===== config.mk =====
export PLATFORM = asap7
export DESIGN_NAME = aes_round_ctrl
export DESIGN_NICKNAME = d
export VERILOG_FILES = /design/src/rtl/aes_round_ctrl.sv
export SDC_FILE = /design/constraint.sdc
export NUM_CORES = 1
export LEC_CHECK = 0
export ABC_AREA = 1
export BUFFER_PORTS_ARGS = -buffer_cell BUFx2_ASAP7_75t_R
export CAP_MARGIN = 0
export CORE_MARGIN = 1.5
export CORE_UTILIZATION = 48
export CORNER = BC
export CTS_CLUSTER_SIZE = 14
export DETAILED_ROUTE_END_ITERATION = 10
export PLACE_DENSITY_LB_ADDON = 0.08
export SYNTH_ARGS = -nofsm -noshare
export SYNTH_HDL_FRONTEND = slang
export SYNTH_SLANG_ARGS = --single-unit

===== constraint.sdc =====
# times in ps, capacitances in fF
create_clock -name clk_i -period 160 [get_ports clk_i]
set_input_delay 32 -clock clk_i [delete_from_list [all_inputs] [get_ports clk_i]]
set_output_delay 32 -clock clk_i [all_outputs]
set_load 5 [all_outputs]

===== src/rtl/aes_round_ctrl.sv =====
// Round sequencer for the AES-128 encrypt datapath: it drives the state/key register enables,
// the mux selects and the round number for one encryption. Optional run abort: AES_ROUND_CTRL_ABORT_EN.
module aes_round_ctrl #(
    parameter int NROUNDS  = 10,
    parameter int SBOX_LAT = 1,
    parameter int RW       = 4
) (
    input  logic          clk_i,
    input  logic          reset_i,
    input  logic          load_i,
    output logic          state_sel_o,
    output logic          key_sel_o,
    output logic          state_we_o,
    output logic          key_we_o,
    output logic          sbox_en_o,
    output logic          last_round_o,
    output logic [RW-1:0] round_o,
    output logic          busy_o,
    output logic          done_o
);

    localparam logic [1:0] S_IDLE  = 2'd0;
    localparam logic [1:0] S_INIT  = 2'd1;
    localparam logic [1:0] S_ROUND = 2'd2;
    localparam logic [1:0] S_DONE  = 2'd3;

    localparam logic [1:0]    PH_LAST  = 2'(SBOX_LAT);
    localparam logic [RW-1:0] RND_LAST = RW'(NROUNDS);

    logic [1:0]    state_q, state_d;
    logic [1:0]    phase_q, phase_d;
    logic [RW-1:0] round_q, round_d;
    logic          load_q;

    logic start;
    logic abort;
    logic ph_end;
    logic rnd_end;

    // A run starts on the falling edge of load, i.e. once SPI has finished shifting.
    assign start   = load_q & ~load_i;
    assign ph_end  = (phase_q == PH_LAST);
    assign rnd_end = (round_q == RND_LAST);

`ifdef AES_ROUND_CTRL_ABORT_EN
    assign abort = load_i;
`else
    assign abort = 1'b0;
`endif

    always_comb begin
        state_d = state_q;
        phase_d = phase_q;
        round_d = round_q;
        case (state_q)
            S_IDLE: begin
                if (start) begin
                    state_d = S_INIT;
                    phase_d = '0;
                    round_d = '0;
                end
            end
            S_INIT: begin
                if (abort) begin
                    state_d = S_IDLE;
                    phase_d = '0;
                    round_d = '0;
                end else begin
                    state_d = S_ROUND;
                    phase_d = '0;
                    round_d = RW'(1);
                end
            end
            S_ROUND: begin
                if (abort) begin
                    state_d = S_IDLE;
                    phase_d = '0;
                    round_d = '0;
                end else if (ph_end) begin
                    phase_d = '0;
                    // round stays at NROUNDS in DONE so the core can still read it
                    if (rnd_end) state_d = S_DONE;
                    else         round_d = round_q + RW'(1);
                end else begin
                    phase_d = phase_q + 2'd1;
                end
            end
            S_DONE: begin
                if (start) begin
                    state_d = S_INIT;
                    phase_d = '0;
                    round_d = '0;
                end else if (load_i) begin
                    state_d = S_IDLE;
                    phase_d = '0;
                    round_d = '0;
                end
            end
            default: begin
                state_d = S_IDLE;
                phase_d = '0;
                round_d = '0;
            end
        endcase
    end

    always_ff @(posedge clk_i) begin
        if (reset_i) begin
            state_q <= S_IDLE;
            phase_q <= '0;
            round_q <= '0;
            load_q  <= 1'b0;
        end else begin
            state_q <= state_d;
            phase_q <= phase_d;
            round_q <= round_d;
            load_q  <= load_i;
        end
    end

    // Moore decode only: nothing here looks at load_i.
    assign state_sel_o  = (state_q == S_INIT);
    assign key_sel_o    = (state_q == S_INIT);
    assign state_we_o   = (state_q == S_INIT) | ((state_q == S_ROUND) & ph_end);
    assign key_we_o     = (state_q == S_INIT) | ((state_q == S_ROUND) & ph_end);
    assign sbox_en_o    = (state_q == S_ROUND) & (phase_q == 2'd0);
    assign last_round_o = (state_q == S_ROUND) & rnd_end;
    assign busy_o       = (state_q == S_INIT) | (state_q == S_ROUND);
    assign done_o       = (state_q == S_DONE);
    assign round_o      = round_q;

endmodule


==> results of run 1 <==
==> metal layers <==
| metal | routed length [um] | vias to the layer above | global-route usage, % | share of wire [%] |
|---|---|---|---|---|
| M2 | 80 | 387 | 10.4 | 38 |
| M1 | - | 316 | - | - |
| M5 | 8 | 0 | 2.04 | 3.8 |
| M4 | 18 | 12 | 2.49 | 8.7 |
| M3 | 101 | 39 | 9.38 | 49 |
| M7 | 0 | - | 0 | 0 |
| M6 | 0 | 0 | 0 | 0 |
==> logic make-up after synthesis <==
kind of cell	Yosys count	share of synthesized area, %
buffers and inverters	16	10.3
xor gates and xnor gates	1	1.76
and+or+nand+nor	31	34.1
DFF	9	28.8
AOI/OAI and AO/OA	21	25.0
==> cell type report <==
cell class / count / area, um^2
clock buffer: 4 / 0.292
multi-input combinational: 53 / 5.85
sequential: 9 / 2.64
timing repair buffer: 37 / 3.70
tap: 30 / 0.875
fill: 83 / 3.54
inverter: 12 / 0.598
==> synth_stat cells <==
library cell / n / area (um^2)
XOR2x2: 1 / 0.160
AO21x1: 5 / 0.437
NAND2x1: 15 / 1.31
NOR2x2: 2 / 0.292
BUFx6f: 1 / 0.146
NOR2x1: 6 / 0.525
AOI21x1: 7 / 0.816
OAI21x1: 6 / 0.700
INVx2: 3 / 0.175
NOR3x2: 1 / 0.292
DFFHQNx1: 9 / 2.62
OA21x2: 2 / 0.204
NAND3x1: 1 / 0.160
BUFx2: 3 / 0.219
INVx1: 9 / 0.394
AND3x1: 2 / 0.175
AND2x2: 4 / 0.350
OA211x2: 1 / 0.117
==> power breakdown <==
part           leakage [nW]  switching [mW]  internal (mW)  total (mW)
clock network         0.174          0.0318         0.0331      0.0649
registers              1.51          0.0140          0.115       0.129
logic                  8.60           0.249          0.229       0.478
==> cell usage in the layout, fill, tap and decap left out, drive strengths merged <==
cell type  instances
BUF               41
NAND2             15
INV               12
DFFHQN             9
NOR2               8
AOI21              7
OAI21              6
AO21               5
AND2               4
AND3               2
OA21               2
XOR2               1
NOR3               1
OA211              1
NAND3              1
==> per-stage QoR <==
| step | hold WS, ps | std cells |
|---|---|---|
| finish | 18.6 | 145 |
| detailed placement | 48.6 | 130 |
| floorplan | 34.1 | 78 |
| global placement | 48.4 | 130 |
| global route | 18.2 | 145 |
| CTS | 19.0 | 144 |
==> sequential cells by signal, indices dropped and copies added (netlist names) <==
signal,flops
phase_q,2
round_o,4
state_q,2
load_q,1
==> worst min-delay path: stages <==
cell	delay, ps
BUFx2	13
INVx1	8
NOR2x1	7
==> worst paths after layout <==
path	startpoint	endpoint	slack [ps]	cells after the start
min	load_i	load_q	19	3
max	state_q[0]	key_we_o	-25	5
max reg2reg	state_q[0]	round_o[3]	-6	8
min reg2reg	round_o[3]	round_o[3]	49	3
==> repair_timing <==
item                       in CTS  in global routing
resized for setup              23                  7
hold buffers                    0                  0
pin swaps                       2                  7
setup buffers                  10                  2
setup endpoints to repair       7                 15
==> results by group, run 1 <==
Final layout
  – Synth-to-Final Area Change: 53.4%
  – Antenna cell count: 0
  – Finished Cell Area: 14.0 um^2
  – # nets final: 119
  – Post-layout util: 79.8%
  – Layout cell share with drive strength beyond 1: 53.9%

Critical path
  – CP top delay family: flip-flops
  – Worst setup EP type: primary output
  – Critical path's largest stage delay: 44 ps
  – Most used cell, CP: BUFx6f
  – Slowest cell on the critical path: DFFHQNx1
  – Buf+Inv Stages, Crit Path: 3
  – Crit path kind: reg2out
  – Worst setup SP type: flop
  – Worst Path Required: 128 ps
  – CP Cell Sequence: INVx2, BUFx6f, AND2x4, AO21x2, BUFx6f
  – Worst Path Arrival: 153 ps
  – CP max FO: 3

Timing
  – Final hold violations: 0
  – Setup TNS Final: -162 ps
  – Relative slew slack: between 80% and 90%
  – Slew Viols, Final: 0
  – Max Freq: roughly 5400 MHz
  – Slew @ Worst Pin: 36.6 ps
  – # setup viols final: 12
  – Final Critical Period: between 150 and 200 ps
  – RSZ-0062 raised after global routing: true
  – Period utilization: 115%
  – Setup ws final: -24.6 ps
  – Worst Clk Skew: 1.96 ps

Job
  – Max cap viols: 0

Min path
  – Worst Hold Class: in2reg

Floorplanning
  – FP Rows: 15
  – Die width: 7.35 um
  – I/O pin total: 15
  – Die Y: 7.35 um
  – Core area: between 15 and 20 um^2
  – Initial core utilization: 52.0%
  – Die footprint: about 54 um^2

Placed design
  – Worst slack, placed: 3.09 ps
  – Port Buffers: 14
  – Post-DP Area: about 12 um^2
  – RD Place Congestion: 0.507
  – Detail Placement HPWL: 135 um

Pwr
  – Design Power: approximately 670 uW
  – Pwr dens: ~48000 mW/mm^2
  – Maximum VDD drop: around 16 mV
  – Leak: slightly above 10 nW

Detailed routing
  – 1st-pass router iterations: 2
  – Residual DRC: 0
  – Initial DRC count: 1
  – Final wirelength: about 210 um
  – Via density: 5.20
  – Post-DR wirelength/cell: roughly 1.4 um
  – Antenna Nets Post-Route: 0
  – Vias post-DR: 754

Synthesis
  – #FFs+latches synth: 9
  – Cell variety after synth: 18
  – Sequential share of the synthesized area: 28.8%
  – Syn Area/Cell: 0.117 um^2
  – Cells after Synth: 78
  – Yosys warning count: 1
  – Synthesized area: 9.10 um^2
  – Syn Nets: 81

Global routing
  – First-pass GRT wire length: about 320 um
  – Grt total ovfl: 0
  – Vias in the first global route: 727
  – Pin count of the biggest net entering global routing: 8
  – GRT Overall Usage: between 4 and 5%

Clocking
  – CTS Root Cell: BUFx2
  – CTS tree: done
  – Clock Latency Late Sink: 29 ps
  – TritonCTS Buffers: 3
  – Clk buf depth: 2
  – Clk slew on worst S/H paths: 15 ps
  – Sink Count: 9
  – H-tree Lvls: 1

Status
  – Status: complete, but fails checks
  – Failing checks: setup timing
(Power assumes the default switching activity.)
==> run 2, diff against run 1 <==
Settings changed: CORE_MARGIN 1.5 to 0.75.
==> run 2 against run 1 <==
- fmax increased by 1.4%
- setup slack improved by 2.5 ps
- largest cell class unchanged
- largest power group unchanged
- utilization decreased by 1.7 points
- die area decreased by 37%
- the run still ends with setup timing unresolved
- first-iteration DRC count increased to 14 times the previous value
==> results by group, run 2 (synthesis results as in run 1) <==
Status
  – Status: complete, but fails checks
  – Failing checks: setup timing

Final layout
  – Antenna cell count: 0 (unchanged)
  – Synth-to-Final Area Change: 50.0%
  – Most common cell after layout, fill and taps aside: BUFx3
  – # nets final: 118 (-0.84%)
  – Finished Cell Area: 13.6 um^2 (-2.2%)
  – Layout cell share with drive strength beyond 1: 51.8% (-2.2 points)
  – Fin cells: 144 (-0.69%)
  – Most frequent cells in the layout: BUFx3, NAND2x1, DFFHQNx1
  – Max reg flops: 4 (unchanged)

Timing
  – # setup viols final: 11 (-1)
  – Relative slew slack: 89.9% (+1.3 points)
  – Setup ws final: -22.1 ps (+2.49 ps)
  – Max Freq: 5490 MHz (+1.4%)
  – Final Critical Period: 182 ps (-2.49 ps)
  – Period utilization: 114% (-1.6 points)
  – Worst Clk Skew: 1.76 ps (-0.196 ps)
  – RSZ-0062 raised after global routing: true
  – Slew @ Worst Pin: 32.3 ps (-4.31 ps)
  – Slew Viols, Final: 0 (unchanged)
  – Final hold violations: 0 (unchanged)

Detailed routing
  – Via density: 5.22 (+0.29%)
  – Vias post-DR: 751 (-0.40%)
  – Final wirelength: 180 um (-13%)
  – DR top layer: M5
  – Residual DRC: 0 (unchanged)
  – M3 WL: 85 um (-16%)
  – Initial DRC count: 14 (+13)
  – Post-DR wirelength/cell: 1.25 um (-13%)
  – WL M4: 13 um (-28%)
  – Antenna Nets Post-Route: 0 (unchanged)
  – M2 wire length: 72 um (-10%)
  – 1st-pass router iterations: 3 (+1)

Placed design
  – RD Place Congestion: 0.491 (-3.1%)
  – Placed cells: 129 (-0.77%)
  – Port Buffers: 14 (unchanged)
  – Post-DP Area: 11.7 um^2 (-0.74%)
  – Worst slack, placed: 3.73 ps (+0.635 ps)
  – Detail Placement HPWL: 124 um (-8.3%)

Pwr
  – Leak: 9.91 nW (-3.6%)
  – Maximum VDD drop: 12.4 mV (-23%)
  – Pwr dens: 47600 mW/mm^2 (-1.1%)
  – Design Power: 650 uW (-3.2%)

Clocking
  – Clk buf depth: 2 (unchanged)
  – CTS tree: done
  – CTS Root Cell: BUFx2
  – TritonCTS Buffers: 3 (unchanged)
  – Sink Count: 9 (unchanged)
  – Clock Latency Late Sink: 30 ps (about the same)
  – Clk slew on worst S/H paths: 14 ps (about the same)
  – H-tree Lvls: 1 (unchanged)

Floorplanning
  – I/O pin total: 15 (unchanged)
  – Initial core utilization: 52.0% (unchanged)
  – Core area: 17.5 um^2 (unchanged)
  – Die footprint: 34.3 um^2 (-37%)
  – Die Y: 5.85 um (-20%)
  – Die width: 5.85 um (-20%)
  – FP Rows: 15 (unchanged)

Min path
  – Hold Path Origin: reset_i
  – Hold path depth: 2 (-1)
  – Worst Hold Class: in2reg
  – Hold-critical path endpoint: round_o[1]

Critical path
  – CP max FO: 3 (unchanged)
  – Reg2Reg Depth: 8 (unchanged)
  – Worst setup EP type: primary output
  – Setup slack, reg-to-reg: -1 ps (+5 ps)
  – Worst setup SP type: flop
  – CP Cell Sequence: INVx2, BUFx6f, AND2x4, AO21x2, BUFx6f
  – Crit path kind: reg2out
  – Worst Path Required: 128 ps (about the same)
  – Slowest cell on the critical path: DFFHQNx1
  – Reg2Reg Capture Point: round_o[3]
  – Critical path's largest stage delay: 43 ps (-2 ps)
  – Worst reg2reg startpoint: state_q[0]
  – Worst Path Arrival: 150 ps (-2 ps)
  – Most used cell, CP: BUFx6f

Global routing
  – First-pass GRT wire length: 312 um (-3.1%)
  – Grt total ovfl: 0 (unchanged)
  – Vias in the first global route: 748 (+2.9%)
  – GRT Overall Usage: 7.54% (+2.6 points)
  – Pin count of the biggest net entering global routing: 8 (unchanged)

Job
  – Max cap viols: 0 (unchanged)
[run 2: worst max path at each step]
stage	start	to	slack, ps	cells after the start
finish	state_q[0]	state_we_o	-22	5
global route	state_q[0]	state_we_o	-27	5
CTS	state_q[0]	state_we_o	-21	5
detailed placement	state_q[0]	last_round_o	4	5
global placement	state_q[0]	last_round_o	4	5
floorplan	state_q[0]	round_o[0]	-7	7
[run 2: layout make-up]
| class | instances | area (um^2) |
|---|---|---|
| multi-input cells | 53 | 5.67 |
| fillers | 86 | 3.85 |
| repair buffers | 36 | 3.56 |
| flip-flops and latches | 9 | 2.62 |
| well taps | 30 | 0.875 |
| inverters | 12 | 0.627 |
| clock buffers | 4 | 0.292 |
[run 2: where the power goes]
group	internal [mW]	total (mW)	switching, mW
logic	0.220	0.459	0.239
clock network	0.0331	0.0648	0.0318
registers	0.114	0.126	0.0120
total	0.367	0.650	0.282
[run 2: critical path, delay by kind of cell (launching register included)]
family / cells / cell delay (ps)
buffers and inverters: 3 / 43
flip-flops: 1 / 43
AO/OA/AOI/OAI: 1 / 21
AND/OR/NAND/NOR: 1 / 13
[run 2: per-stage QoR]
step           utilization, %  TNS (ps)  hold WS, ps
3_3_place_gp             66.8         0         48.6
2_1_floorplan               -     -34.8         34.1
5_1_grt                  78.0      -181         16.4
4_1_cts                  76.8      -102         16.6
6_report                 78.0      -108         16.4
3_5_place_dp             66.8         0         48.8
[run 2: repair_timing]
action,CTS,global route
pin swaps,3,0
hold buffers,0,0
resized for setup,23,3
hold endpoints to repair,0,0
endpoints found under the setup margin,9,15
setup buffers,9,2
[run 2: routing by layer]
layer  track usage (%)  up-vias
M6                   0        0
M4                2.62       12
M3                13.8       32
M2                16.4      393
M5                4.28        0
M1                   -      314
M7                   0        -
==> run 3, diff against run 2 <==
Settings changed: SETUP_SLACK_MARGIN set to 15.0.
==> run 3 against run 2 <==
- the run still ends with setup timing unresolved
- non-clock buffer count rose by 10
- combinational power is 7.2% higher
- design area up 9.5%
- critical path depth unchanged
- utilization rose by 7.4 points
- wire length grew 13%
- hold slack better by 1.6 ps
- total power increased by 6.0%
- clock skew shrank 0.27 ps
- setup slack worse by 0.31 ps
- critical path type unchanged
- critical endpoint is now key_we_o
- highest routed layer unchanged
==> results by group, run 3 (synthesis results as in run 1) <==
Status
  – Status: complete, but fails checks
  – Failing checks: setup timing

Detailed routing
  – Initial DRC count: 15 (+1)
  – Final wirelength: 204 um (+13%)
  – Vias post-DR: 801 (+6.7%)
  – Antenna Nets Post-Route: 0 (unchanged)
  – 1st-pass router iterations: 3 (unchanged)
  – Post-DR wirelength/cell: 1.32 um (+6.0%)
  – Via density: 5.20 (-0.27%)
  – Residual DRC: 0 (unchanged)

Floorplanning
  – Initial core utilization: 52.0% (unchanged)
  – Core area: 17.5 um^2 (unchanged)
  – Die width: 5.85 um (unchanged)
  – FP Rows: 15 (unchanged)
  – I/O pin total: 15 (unchanged)
  – Die Y: 5.85 um (unchanged)
  – Die footprint: 34.3 um^2 (unchanged)

Placed design
  – Detail Placement HPWL: 131 um (+5.6%)
  – Post-DP Area: 11.9 um^2 (+1.5%)
  – Port Buffers: 14 (unchanged)
  – RD Place Congestion: 0.500 (+1.7%)

Global routing
  – Vias in the first global route: 765 (+2.3%)
  – Pin count of the biggest net entering global routing: 8 (unchanged)
  – GRT Overall Usage: 7.50% (-0.042 points)
  – First-pass GRT wire length: 320 um (+2.6%)
  – Grt total ovfl: 0 (unchanged)

Critical path
  – Worst setup SP type: flop
  – CP max FO: 4 (+1)
  – Slowest cell on the critical path: DFFHQNx1
  – Worst reg2reg startpoint: state_q[0]
  – Critical path's largest stage delay: 41 ps (about the same)
  – Reg2Reg Capture Point: round_o[2]
  – Crit path kind: reg2out
  – Reg2Reg Depth: 9 (+1)
  – Worst setup EP type: primary output
  – Worst Path Required: 128 ps (about the same)
  – Setup slack, reg-to-reg: -11 ps (-10 ps)
  – Worst Path Arrival: 150 ps (about the same)
  – CP Cell Sequence: INVx2, NOR2x2, BUFx6f, AO21x2, BUFx3

Final layout
  – FILL cells: 77 (-10%)
  – Finished Cell Area: 14.9 um^2 (+9.5%)
  – Antenna cell count: 0 (unchanged)
  – Layout cell share with drive strength beyond 1: 58.9% (+7.1 points)
  – Most frequent cells in the layout: BUFx3, NAND2x1, BUFx6f
  – # nets final: 128 (+8.5%)
  – Synth-to-Final Area Change: 64.3%
  – Most common cell after layout, fill and taps aside: BUFx3
  – FF/Latch Area: 2.64 um^2 (+0.56%)
  – Multi-input logic area: 5.85 um^2 (+3.1%)
  – Max reg flops: 4 (unchanged)

Timing
  – RSZ-0062 raised after global routing: true
  – Setup ws final: -22.4 ps (-0.309 ps)
  – Relative slew slack: 89.6% (-0.33 points)
  – Worst Clk Skew: 1.49 ps (-0.272 ps)
  – Max Freq: 5480 MHz (-0.17%)
  – Slew Viols, Final: 0 (unchanged)
  – Slew @ Worst Pin: 33.4 ps (+1.07 ps)
  – # setup viols final: 15 (+4)
  – Final hold violations: 0 (unchanged)
  – Final Critical Period: 182 ps (+0.308 ps)
  – Period utilization: 114% (+0.19 points)

Clocking
  – H-tree Lvls: 1 (unchanged)
  – Hold Buf Count CTS: 0 (unchanged)
  – CTS tree: done
  – Clk buf depth: 2 (unchanged)
  – TritonCTS Buffers: 3 (unchanged)
  – Clk slew on worst S/H paths: 15 ps (about the same)
  – CTS Root Cell: BUFx2
  – Clock Latency Late Sink: 29 ps (about the same)
  – Sink Count: 9 (unchanged)

Pwr
  – Switching share of power: 43.3% (-0.17 points)
  – Combinational power share: 71.5% (+0.8 points)
  – Pwr dens: 46100 mW/mm^2 (-3.2%)
  – Leak: 11.6 nW (+17%)
  – Sequential power share: 18.9% (-0.4 points)
  – Net Sw Power: 298 uW (+5.6%)
  – Design Power: 689 uW (+6.0%)
  – Maximum VDD drop: 13.5 mV (+8.8%)
  – Clock Power Share: 9.6% (-0.4 points)
  – Internal power: 390 uW (+6.3%)

Min path
  – Worst Hold Class: in2reg
  – Hold-critical path endpoint: state_q[0]
  – Hold Path Origin: reset_i
  – Hold path depth: 2 (unchanged)

Job
  – Max cap viols: 0 (unchanged)
==> run 3: cell types whose count changed in the layout (fill, tap and decap cells not counted), sizes merged <==
cell / delta
BUF: +10
==> run 3: area by class of cell <==
type	instances	area share [%]
Multi-Input combinational cell	53	39.1
Timing Repair Buffer	46	30.9
Sequential cell	9	17.7
Tap cell	30	5.85
Inverter	12	4.49
Clock buffer	4	1.95
==> run 3: worst max path at each step <==
stage,start,end,slack [ps],cells after the start
after floorplan,state_q[0],round_o[0],-7,7
after global placement,state_q[0],state_we_o,4,5
after detailed placement,state_q[0],key_we_o,2,5
after CTS,state_q[0],key_we_o,-20,5
after global routing,state_q[0],key_we_o,-27,5
final,state_q[0],key_we_o,-22,5
==> run 3: power by group through the flow <==
stage	registers [mW]	logic, mW	clock network [mW]
after floorplan	0.130	0.275	0
after global placement	0.135	0.339	0
after detailed placement	0.136	0.340	0
after CTS	0.129	0.452	0.0662
after global routing	0.131	0.507	0.0699
final	0.130	0.492	0.0662
==> run 3: layer usage <==
layer	GRT usage [%]	routed length, um	up-vias
M1	-	-	334
M2	16.6	82	412
M3	14.3	98	45
M4	3.11	19	10
M5	2.59	4	0
M6	0	0	0
M7	0	0	-
==> run 3: what timing repair did <==
action | CTS | global route
endpoints found under the setup margin | 15 | 19
hold endpoints to repair | 0 | 0
resized for setup | 35 | 6
setup buffers | 12 | 7
pin swaps | 5 | 3
==> run 3: stage by stage <==
step	setup TNS (ps)	util [%]	worst slack, ps	hold slack [ps]	std cells
after CTS	-124	80.7	-20.5	18.2	147
after global routing	-231	85.4	-27.5	17.6	154
after global placement	0	67.8	3.59	48.0	131
after detailed placement	0	67.8	2.46	48.6	131
final	-165	85.4	-22.4	18.0	154
after floorplan	-34.1	-	-7.45	34.1	78
==> run 3: worst max-delay path, delay by kind of cell (launching register included) <==
| kind | cells | cell delay [ps] |
|---|---|---|
| buffers and inverters | 3 | 45 |
| DFF | 1 | 41 |
| AOI/OAI and AO/OA | 1 | 17 |
| and+or+nand+nor | 1 | 15 |
